--- src/rtl/bit_serializer.sv ---
// bit_serializer: parallel-to-serial shifter with a valid/ready word input,
// a bit-rate enable and frame markers on the serial side.
// A new word can be loaded on the edge that consumes the last bit of the
// current one, so back-to-back words stream with no idle bit between them.
module bit_serializer #(
    parameter int WIDTH     = 8,
    parameter bit MSB_FIRST = 1'b1
) (
    input  logic             clk,
    input  logic             rst,
    input  logic [WIDTH-1:0] din,
    input  logic             din_valid,
    output logic             din_ready,
    input  logic             en,
    output logic             sout,
    output logic             sout_valid,
    output logic             frame_start,
    output logic             frame_end,
    output logic             busy,
    output logic [15:0]      words_sent
);

    localparam int CW = (WIDTH > 1) ? $clog2(WIDTH) : 1;
    localparam logic [CW-1:0] LAST_CNT = CW'(WIDTH - 1);

    typedef enum logic {
        IDLE  = 1'b0,
        SHIFT = 1'b1
    } state_t;

    state_t             state_q, state_d;
    logic [WIDTH-1:0]   shreg_q, shreg_d;
    logic [WIDTH-1:0]   shreg_shift_s;
    logic [CW-1:0]      cnt_q, cnt_d;
    logic [15:0]        words_q, words_d;
    logic               last_s;
    logic               tx_bit_s;

    // Shift toward the transmitted end and pick the bit currently on the line.
    always_comb begin
        shreg_shift_s = shreg_q;
        tx_bit_s      = 1'b0;
        if (MSB_FIRST) begin
            shreg_shift_s = {shreg_q[WIDTH-2:0], 1'b0};
            tx_bit_s      = shreg_q[WIDTH-1];
        end else begin
            shreg_shift_s = {1'b0, shreg_q[WIDTH-1:1]};
            tx_bit_s      = shreg_q[0];
        end
    end

    // Handshake and serial-side outputs, decoded from state, counter and en.
    always_comb begin
        last_s      = (cnt_q == LAST_CNT);
        din_ready   = 1'b0;
        sout        = 1'b0;
        sout_valid  = 1'b0;
        busy        = 1'b0;
        if (state_q == SHIFT) begin
            busy       = 1'b1;
            sout       = tx_bit_s;
            sout_valid = en;
            din_ready  = en & last_s;
        end else begin
            din_ready  = 1'b1;
        end
        frame_start = sout_valid & (cnt_q == {CW{1'b0}});
        frame_end   = sout_valid & last_s;
        words_sent  = words_q;
    end

    // Next-state logic: load on transfer, shift on en, wrap to next word or idle.
    always_comb begin
        state_d = state_q;
        shreg_d = shreg_q;
        cnt_d   = cnt_q;
        words_d = words_q;
        case (state_q)
            IDLE: begin
                if (din_valid) begin
                    shreg_d = din;
                    cnt_d   = {CW{1'b0}};
                    state_d = SHIFT;
                end else begin
                    state_d = IDLE;
                end
            end
            SHIFT: begin
                if (!en) begin
                    state_d = SHIFT;
                end else if (!last_s) begin
                    shreg_d = shreg_shift_s;
                    cnt_d   = cnt_q + CW'(1);
                end else begin
                    words_d = words_q + 16'd1;
                    if (din_valid) begin
                        shreg_d = din;
                        cnt_d   = {CW{1'b0}};
                        state_d = SHIFT;
                    end else begin
                        state_d = IDLE;
                    end
                end
            end
            default: begin
                state_d = IDLE;
            end
        endcase
    end

    // State registers; synchronous reset wins over every other input.
    always_ff @(posedge clk) begin
        if (rst) begin
            state_q <= IDLE;
            shreg_q <= {WIDTH{1'b0}};
            cnt_q   <= {CW{1'b0}};
            words_q <= 16'd0;
        end else begin
            state_q <= state_d;
            shreg_q <= shreg_d;
            cnt_q   <= cnt_d;
            words_q <= words_d;
        end
    end

endmodule

--- config.mk ---
export PLATFORM = asap7
export DESIGN_NAME = bit_serializer
export DESIGN_NICKNAME = d
export VERILOG_FILES = /design/src/rtl/bit_serializer.sv
export SDC_FILE = /design/constraint.sdc
export NUM_CORES = 1
export LEC_CHECK = 0
export BUFFER_PORTS_ARGS = -buffer_cell BUFx2_ASAP7_75t_R
export CORE_ASPECT_RATIO = 1.4
export CORE_MARGIN = 1
export CORE_UTILIZATION = 34
export CORNER = WC
export DETAILED_ROUTE_END_ITERATION = 10
export SETUP_SLACK_MARGIN = 10.0
export SKIP_CTS_REPAIR_TIMING = 1
export SLEW_MARGIN = 20
export SYNTH_ARGS = -nofsm -noshare
export SYNTH_HDL_FRONTEND = slang
export SYNTH_SLANG_ARGS = --single-unit
--- constraint.sdc ---
# times in ps, capacitances in fF
create_clock -name clk -period 430 [get_ports clk]
set_input_delay 86 -clock clk [delete_from_list [all_inputs] [get_ports clk]]
set_output_delay 86 -clock clk [all_outputs]
set_load 10 [all_outputs]
Yosys cells after proc, flatten, opt, wreduce, memory -nomap -nowiden

Cells that the tools add are included.

Output and inout port bits: 22
Register bits: 28
Logic and storage cells: 30
Bits of input ports: 12

Equal/unequal tests: 2
Mux-type cells: 16
Reduce and logical (&&, ||, !) cells: 2
Bitwise logic cells: 4
$add $sub $neg: 2

Operators with widths:

| cell                  | number |
|---|---|
| $mux 8                | 3 |
| $add 16x1->16 const B | 1 |
| $pmux 8 s2            | 1 |
| $mux 3                | 3 |
| $mux 1                | 7 |
| $pmux 3 s2            | 1 |
| $add 3x1->3 const B   | 1 |
| $and 1x1->1           | 3 |
| $eq 3x3->1 const B    | 1 |
| $logic_not 3->1       | 1 |
| $reduce_and 3->1      | 1 |
| $ne 2x2->1 const B    | 1 |
| $pmux 1 s2            | 1 |
| $not 1->1             | 1 |

Depth between registers and ports, before layout

Gate-level depths: netlist of the first run.

Depth after elaboration: 4
Depth in mapped cells: 7
Gate-level depth less buffers: 4

Worst setup path before layout of the first run

OpenSTA, ideal clock, no wires.

Kind: register to output
Start: reg state_q
End: out frame_start
Cell stages (with the launch flop): 6
Data required time: 344.0 ps
Path buffers: 1
Data arrival time: 478.9 ps
Setup slack: -134.9 ps
Cells stage by stage: DFFHQNx1 -> BUFx2 -> INVx1 -> NAND2x1 -> INVx1 -> AND4x1

Longest elaborated chain between the ends: 2

RTL lines:

| item                   | line | text |
|---|---|---|
| from (decl)            | 31   | `state_t state_q, state_d;` |
| from (signal assigned) | 119  | `state_q <= state_d;` |
| $mux 1                 | 59   | `if (state_q == SHIFT) begin` |
| net sout_valid         | 16   | `output logic sout_valid,` |
| $and 1x1->1            | 67   | `frame_start = sout_valid & (cnt_q == {CW{1'b0}});` |
| to (decl)              | 17   | `output logic frame_start,` |

The timed path passes the listed nets, and every way through them passes these cells.

Final worst setup path of the first run

Start: reg state_q
End: out frame_start

Longest elaborated chain between the ends: 2

RTL lines:

| item        | line |
|---|---|
| $mux 1      | 59 |
| $and 1x1->1 | 67 |

Every way passes these cells.

==> results_dict.tcl, run 1 <==
set metrics [dict create \
    outcome "complete, but fails checks" \
    violations "negative setup slack" \
    cp-endpoint "frame_start" \
    final_cell_mix "52 x BUFx2, 27 x DFFHQNx1, 22 x INVx1" \
    io-pin-count 34 \
    reg2reg_from "cnt_q[1]" \
    p_per_area_mw_per_mm2 3810 \
    hold_class "in2reg" \
    synth-simple-area-share_pct 27.6 \
    drv_cap 0 \
    m4_usage_pct 1.13 \
    grt_use_m2_pct 9.83 \
    grt_pass1_vias 1601 \
    wl_per_cell_um 1.42 \
    yosysUniqueCellTypes 23 \
    yosysWarnings 1 \
    layout-drive-gt1-share_pct 43.6 \
    ys_ff_latch 28 \
    finalHoldViolations 0 \
    finalSetupViolCount 2 \
    die_h_um 11.6 \
    worst-endpoint-required_ps 344 \
    yosysSeqAreaShare_pct 36.4 \
    track_usage_pct 4.88 \
    antenna_left 0 \
    clkSlewWorstSetupHoldPaths_ps 74 \
    start_util_pct 34.9 \
    arrival_ps 353 \
    critPathLaunchType "register" \
    rrSetupSlack_ps 5 \
    worst_pin_slew_ps 200 \
    firstDrtPassIters 3 \
    fin_nets 238 \
    crit_slowest_cell "DFFHQNx2" \
    regArea_um2 8.18 \
    clock.fmax_mhz 2280 \
    finClkSkew_ps 7.89 \
    routed_wl_um 419 \
    ff2ff_path_depth 6 \
    synthCells 180 \
    place_hpwl_um 312 \
    tns_ps -17.6 \
    syn_area_um2 22.4 \
    cp_max_fo 6 \
    cts_tree "done" \
    placed_area_um2 26.3 \
    layout_setup_ws_ps -9.28 \
    h-tree-depth 1 \
    multi_input_area_um2 11.8 \
    grt.busiest_layer "M3" \
    synth_xor_area_share_pct 2.86 \
    grt_pass1_wl_um 656 \
    vdd_drop_max_mv 1.09 \
    num-fill-cells 366 \
    core-area_um2 64.3 \
    clock_latency_ps 78 \
    place_ws_ps 30.8 \
    portBuffers 33 \
    vias 1675 \
    globalplace.congestion 0.515 \
    leakagePower_nw 367 \
    finalCritPeriodShare_pct 102 \
    synth_nets 192 \
    cts_made_buffers 3 \
    rr_endpoint "words_sent[15]" \
    endpoint_kind "output pin" \
    layout_commonest_cell "BUFx2" \
    slew_headroom_pct 37.6 \
    critPathMaxStageDelay_ps 132 \
    grt_remaining_overflow 0 \
    drtIter0Drc 29 \
    synth_comb_area_leader "simple AND/OR/NAND/NOR gates" \
    criticalPathCategory "reg2out" \
    synth_compound_area_share_pct 21.3 \
    path_cells "INVx4, NAND2x2, INVx3, AND4x2, BUFx6f" \
    cp-startpoint "state_q" \
    rsz0062_at_grt "yes" \
    synth-adder-area-share_pct 0 \
    grt_use_m3_pct 10.2 \
    hold_start "rst" \
    die_area_um2 103 \
    vias_per_cell 5.68 \
    fp-row-count 35 \
    num_antenna_cells 0 \
    fin_crit_ps 439 \
    clock_sinks 28 \
    area_growth_pct 26.0 \
    die_width_um 8.86 \
    root_buffer "BUFx2" \
    cts_max_path_buffers 2 \
    slew_violations 0 \
    final_cell_area_um2 28.3 \
    grt_max_degree 21 \
    avgSynthCellArea_um2 0.125 \
    drc_errors 0 \
]
## worst min-delay path by stage
stage          depth (start not counted)              to  slack [ps]
2_1_floorplan                          2  words_sent[15]          98
3_3_place_gp                           2      shreg_q[2]         100
3_5_place_dp                           2      shreg_q[3]         100
4_1_cts                                2        cnt_q[2]          42
5_1_grt                                3        cnt_q[1]          43
6_report                               2        cnt_q[2]          42
## stage by stage
step	cells	hold WS [ps]	utilization [%]	total power [mW]
3_5_place_dp	277	100	40.9	0.0837
4_1_cts	281	42.3	41.4	0.107
5_1_grt	295	43.2	43.9	0.111
3_3_place_gp	277	100	40.9	0.0837
6_report	295	41.7	43.9	0.108
2_1_floorplan	180	98.2	-	0.0817
## state kept, by name, summed over array words and instances, names as in the netlist
register and cells:
words_sent 16, state_q 1, cnt_q 3, shreg_q 8
## cells by family after synthesis
| kind of cell | count (synthesis) |
|---|---|
| and+or+nand+nor | 65 |
| buffers and inverters | 43 |
| AOI/OAI and AO/OA | 40 |
| DFF | 28 |
| xor gates and xnor gates | 4 |
## cells in the mapped netlist
cell | instances | area [µm²]
OA31x2 | 2 | 0.437
OR5x1 | 6 | 0.700
OR2x2 | 6 | 0.525
AND4x1 | 2 | 0.204
AO21x1 | 8 | 0.700
DFFHQNx1 | 28 | 8.16
BUFx6f | 3 | 0.437
AND3x1 | 8 | 0.700
NOR3x1 | 3 | 0.481
XNOR2x2 | 4 | 0.642
NOR2x1 | 10 | 0.875
OR4x1 | 3 | 0.306
AND2x2 | 7 | 0.612
OAI22x1 | 5 | 0.729
OA211x2 | 8 | 0.933
AND5x1 | 1 | 0.117
OAI21x1 | 9 | 1.05
OR3x1 | 13 | 1.14
AO32x1 | 6 | 0.700
BUFx2 | 16 | 1.17
INVx1 | 24 | 1.05
AOI21x1 | 2 | 0.233
NAND2x1 | 6 | 0.525
## cell type report
class,count,share of cell area [%]
Timing Repair Buffer,60,17.0
Multi-Input combinational cell,109,41.8
Inverter,24,3.97
Clock inverter,1,0.258
Tap cell,70,7.22
Sequential cell,28,28.9
Clock buffer,3,0.774
## power by group
part / switching (mW) / total (mW) / internal [mW]
clock network: 0.0184 / 0.0250 / 0.00657
logic: 0.0105 / 0.0187 / 0.00791
registers: 0.00132 / 0.0641 / 0.0627
total: 0.0302 / 0.108 / 0.0772
## routing by layer
metal,vias to the layer above,wire (µm)
M2,887,159
M5,0,21
M3,61,218
M1,707,-
M4,20,20
M6,0,0
M7,-,0
## critical path, delay by kind of cell (launching register included)
kind	cells	cell delay, ps
buffers and inverters	3	74
DFF	1	132
and+or+nand+nor	2	67
Note: power is estimated with default switching activity, not from simulation.
==> run 2: changes to the inputs <==
CORE_UTILIZATION = 50   (was 34)
PLACE_DENSITY = 0.77   (was unset)
==> results_dict.tcl, run 2 (synthesized netlist as in run 1, its figures left out) <==
set metrics [dict create \
    arrival_ps 342 \
    finalCritPeriodShare_pct 99.5 \
    die_width_um 7.66 \
    fin_crit_ps 428 \
    hold_class "in2reg" \
    finalSetupViolCount 0 \
    placed_area_um2 26.3 \
    final_util_pct 64.2 \
    endpoint_kind "output pin" \
    grt_use_m2_pct 14.3 \
    power_mw 0.109 \
    fin_nets 241 \
    worst_pin_slew_ps 196 \
    vdd_drop_max_mv 2.94 \
    final_cell_mix "57 x BUFx2, 28 x DFFHQNx1, 22 x INVx1" \
    portBuffers 33 \
    num-fill-cells 230 \
    outcome "complete, no violations" \
    clock_latency_ps 78 \
    layout-drive-gt1-share_pct 44.7 \
    layout_commonest_cell "BUFx2" \
    critPathLaunchType "register" \
    drtIter0Drc 4 \
    clock.fmax_mhz 2340 \
    wl_m4_um 42 \
    area_growth_pct 25.9 \
    vias_per_cell 6.16 \
    cts_made_buffers 3 \
    pwr-share-clk_pct 22.5 \
    timing.hold.ws_ps 40.6 \
    rsz0062_at_grt "yes" \
    swShare_pct 27.8 \
    rrSetupSlack_ps 15 \
    slew_headroom_pct 38.6 \
    grt_pass1_vias 1684 \
    h-tree-depth 1 \
    firstDrtPassIters 3 \
    routed_wl_um 432 \
    dp.cells 270 \
    globalplace.congestion 0.509 \
    p_seq_share_pct 58.7 \
    dr_wl_m3_um 222 \
    layout_setup_ws_ps 2.11 \
    internal-power_mw 0.0782 \
    io-pin-count 34 \
    place_ws_ps 22.6 \
    m4_usage_pct 2.18 \
    wl_per_cell_um 1.51 \
    slew_violations 0 \
    start_util_pct 51.0 \
    cp_max_fo 4 \
    grt.busiest_layer "M3" \
    final_cell_area_um2 28.2 \
    criticalPathCategory "reg2out" \
    leakagePower_nw 369 \
    grt_remaining_overflow 0 \
    tns_ps 0 \
    place_hpwl_um 329 \
    vias 1763 \
    grt_max_degree 21 \
    die_h_um 9.92 \
    grt_pass1_wl_um 705 \
    drv_cap 0 \
    clock_sinks 28 \
    p_per_area_mw_per_mm2 3860 \
    crit_slowest_cell "DFFHQNx1" \
    finClkSkew_ps 9.85 \
    core-area_um2 44.0 \
    grt_use_m3_pct 14.6 \
    num_antenna_cells 0 \
    critPathMaxStageDelay_ps 119 \
    pwr-share-comb_pct 18.9 \
    regArea_um2 8.16 \
    fp-row-count 29 \
    drc_errors 0 \
    antenna_left 0 \
    root_buffer "BUFx2" \
    largest_reg_flops 16 \
    clkSlewWorstSetupHoldPaths_ps 76 \
    p_sw_mw 0.0303 \
    wl_m2_um 147 \
    die_area_um2 76.0 \
    multi_input_area_um2 11.9 \
    worst-endpoint-required_ps 344 \
    track_usage_pct 6.96 \
    cts_tree "done" \
    fin_cells 286 \
    finalHoldViolations 0 \
    cts_max_path_buffers 2 \
    path_cells "INVx4, NAND2x2, INVx3, AND4x2, BUFx6f" \
]
run 2: cell count changes in the layout (fill, tap and decap cells not counted), sizes merged:
cell	previous run	this run
BUF	63	66
run 2: per-layer routing:
metal,vias up,part of all wire (%)
M1,714,-
M2,920,34
M3,110,51
M4,19,9.7
M5,0,4.6
M6,0,0
M7,-,0
run 2: worst paths after layout:
path | cells after the start | from | to
worst min-delay path | 2 | rst | cnt_q[2]
worst min register to register | 2 | shreg_q[6] | shreg_q[6]
worst max-delay path | 5 | state_q | frame_start
worst max register to register | 6 | cnt_q[2] | words_sent[5]
run 2: worst max-delay path, delay by kind of cell, from the launching register on:
family,cells,cell delay (ps)
buffers and inverters,3,76
and+or+nand+nor,2,70
DFF,1,119
run 2: final cells by class:
cell class,instances,area share [%]
clock buffer,3,0.775
clock inverter,1,0.258
inverter,24,3.98
multi-input combinational,109,42.0
sequential,28,28.9
tap,58,5.99
timing repair buffer,63,18.1
run 2: power by group through the flow:
stage	combinational [mW]	sequential, mW	clock, mW
floorplan	0.0158	0.0659	0
global placement	0.0172	0.0663	0
detailed placement	0.0175	0.0663	0
CTS	0.0175	0.0638	0.0249
global route	0.0213	0.0640	0.0263
finish	0.0205	0.0639	0.0245
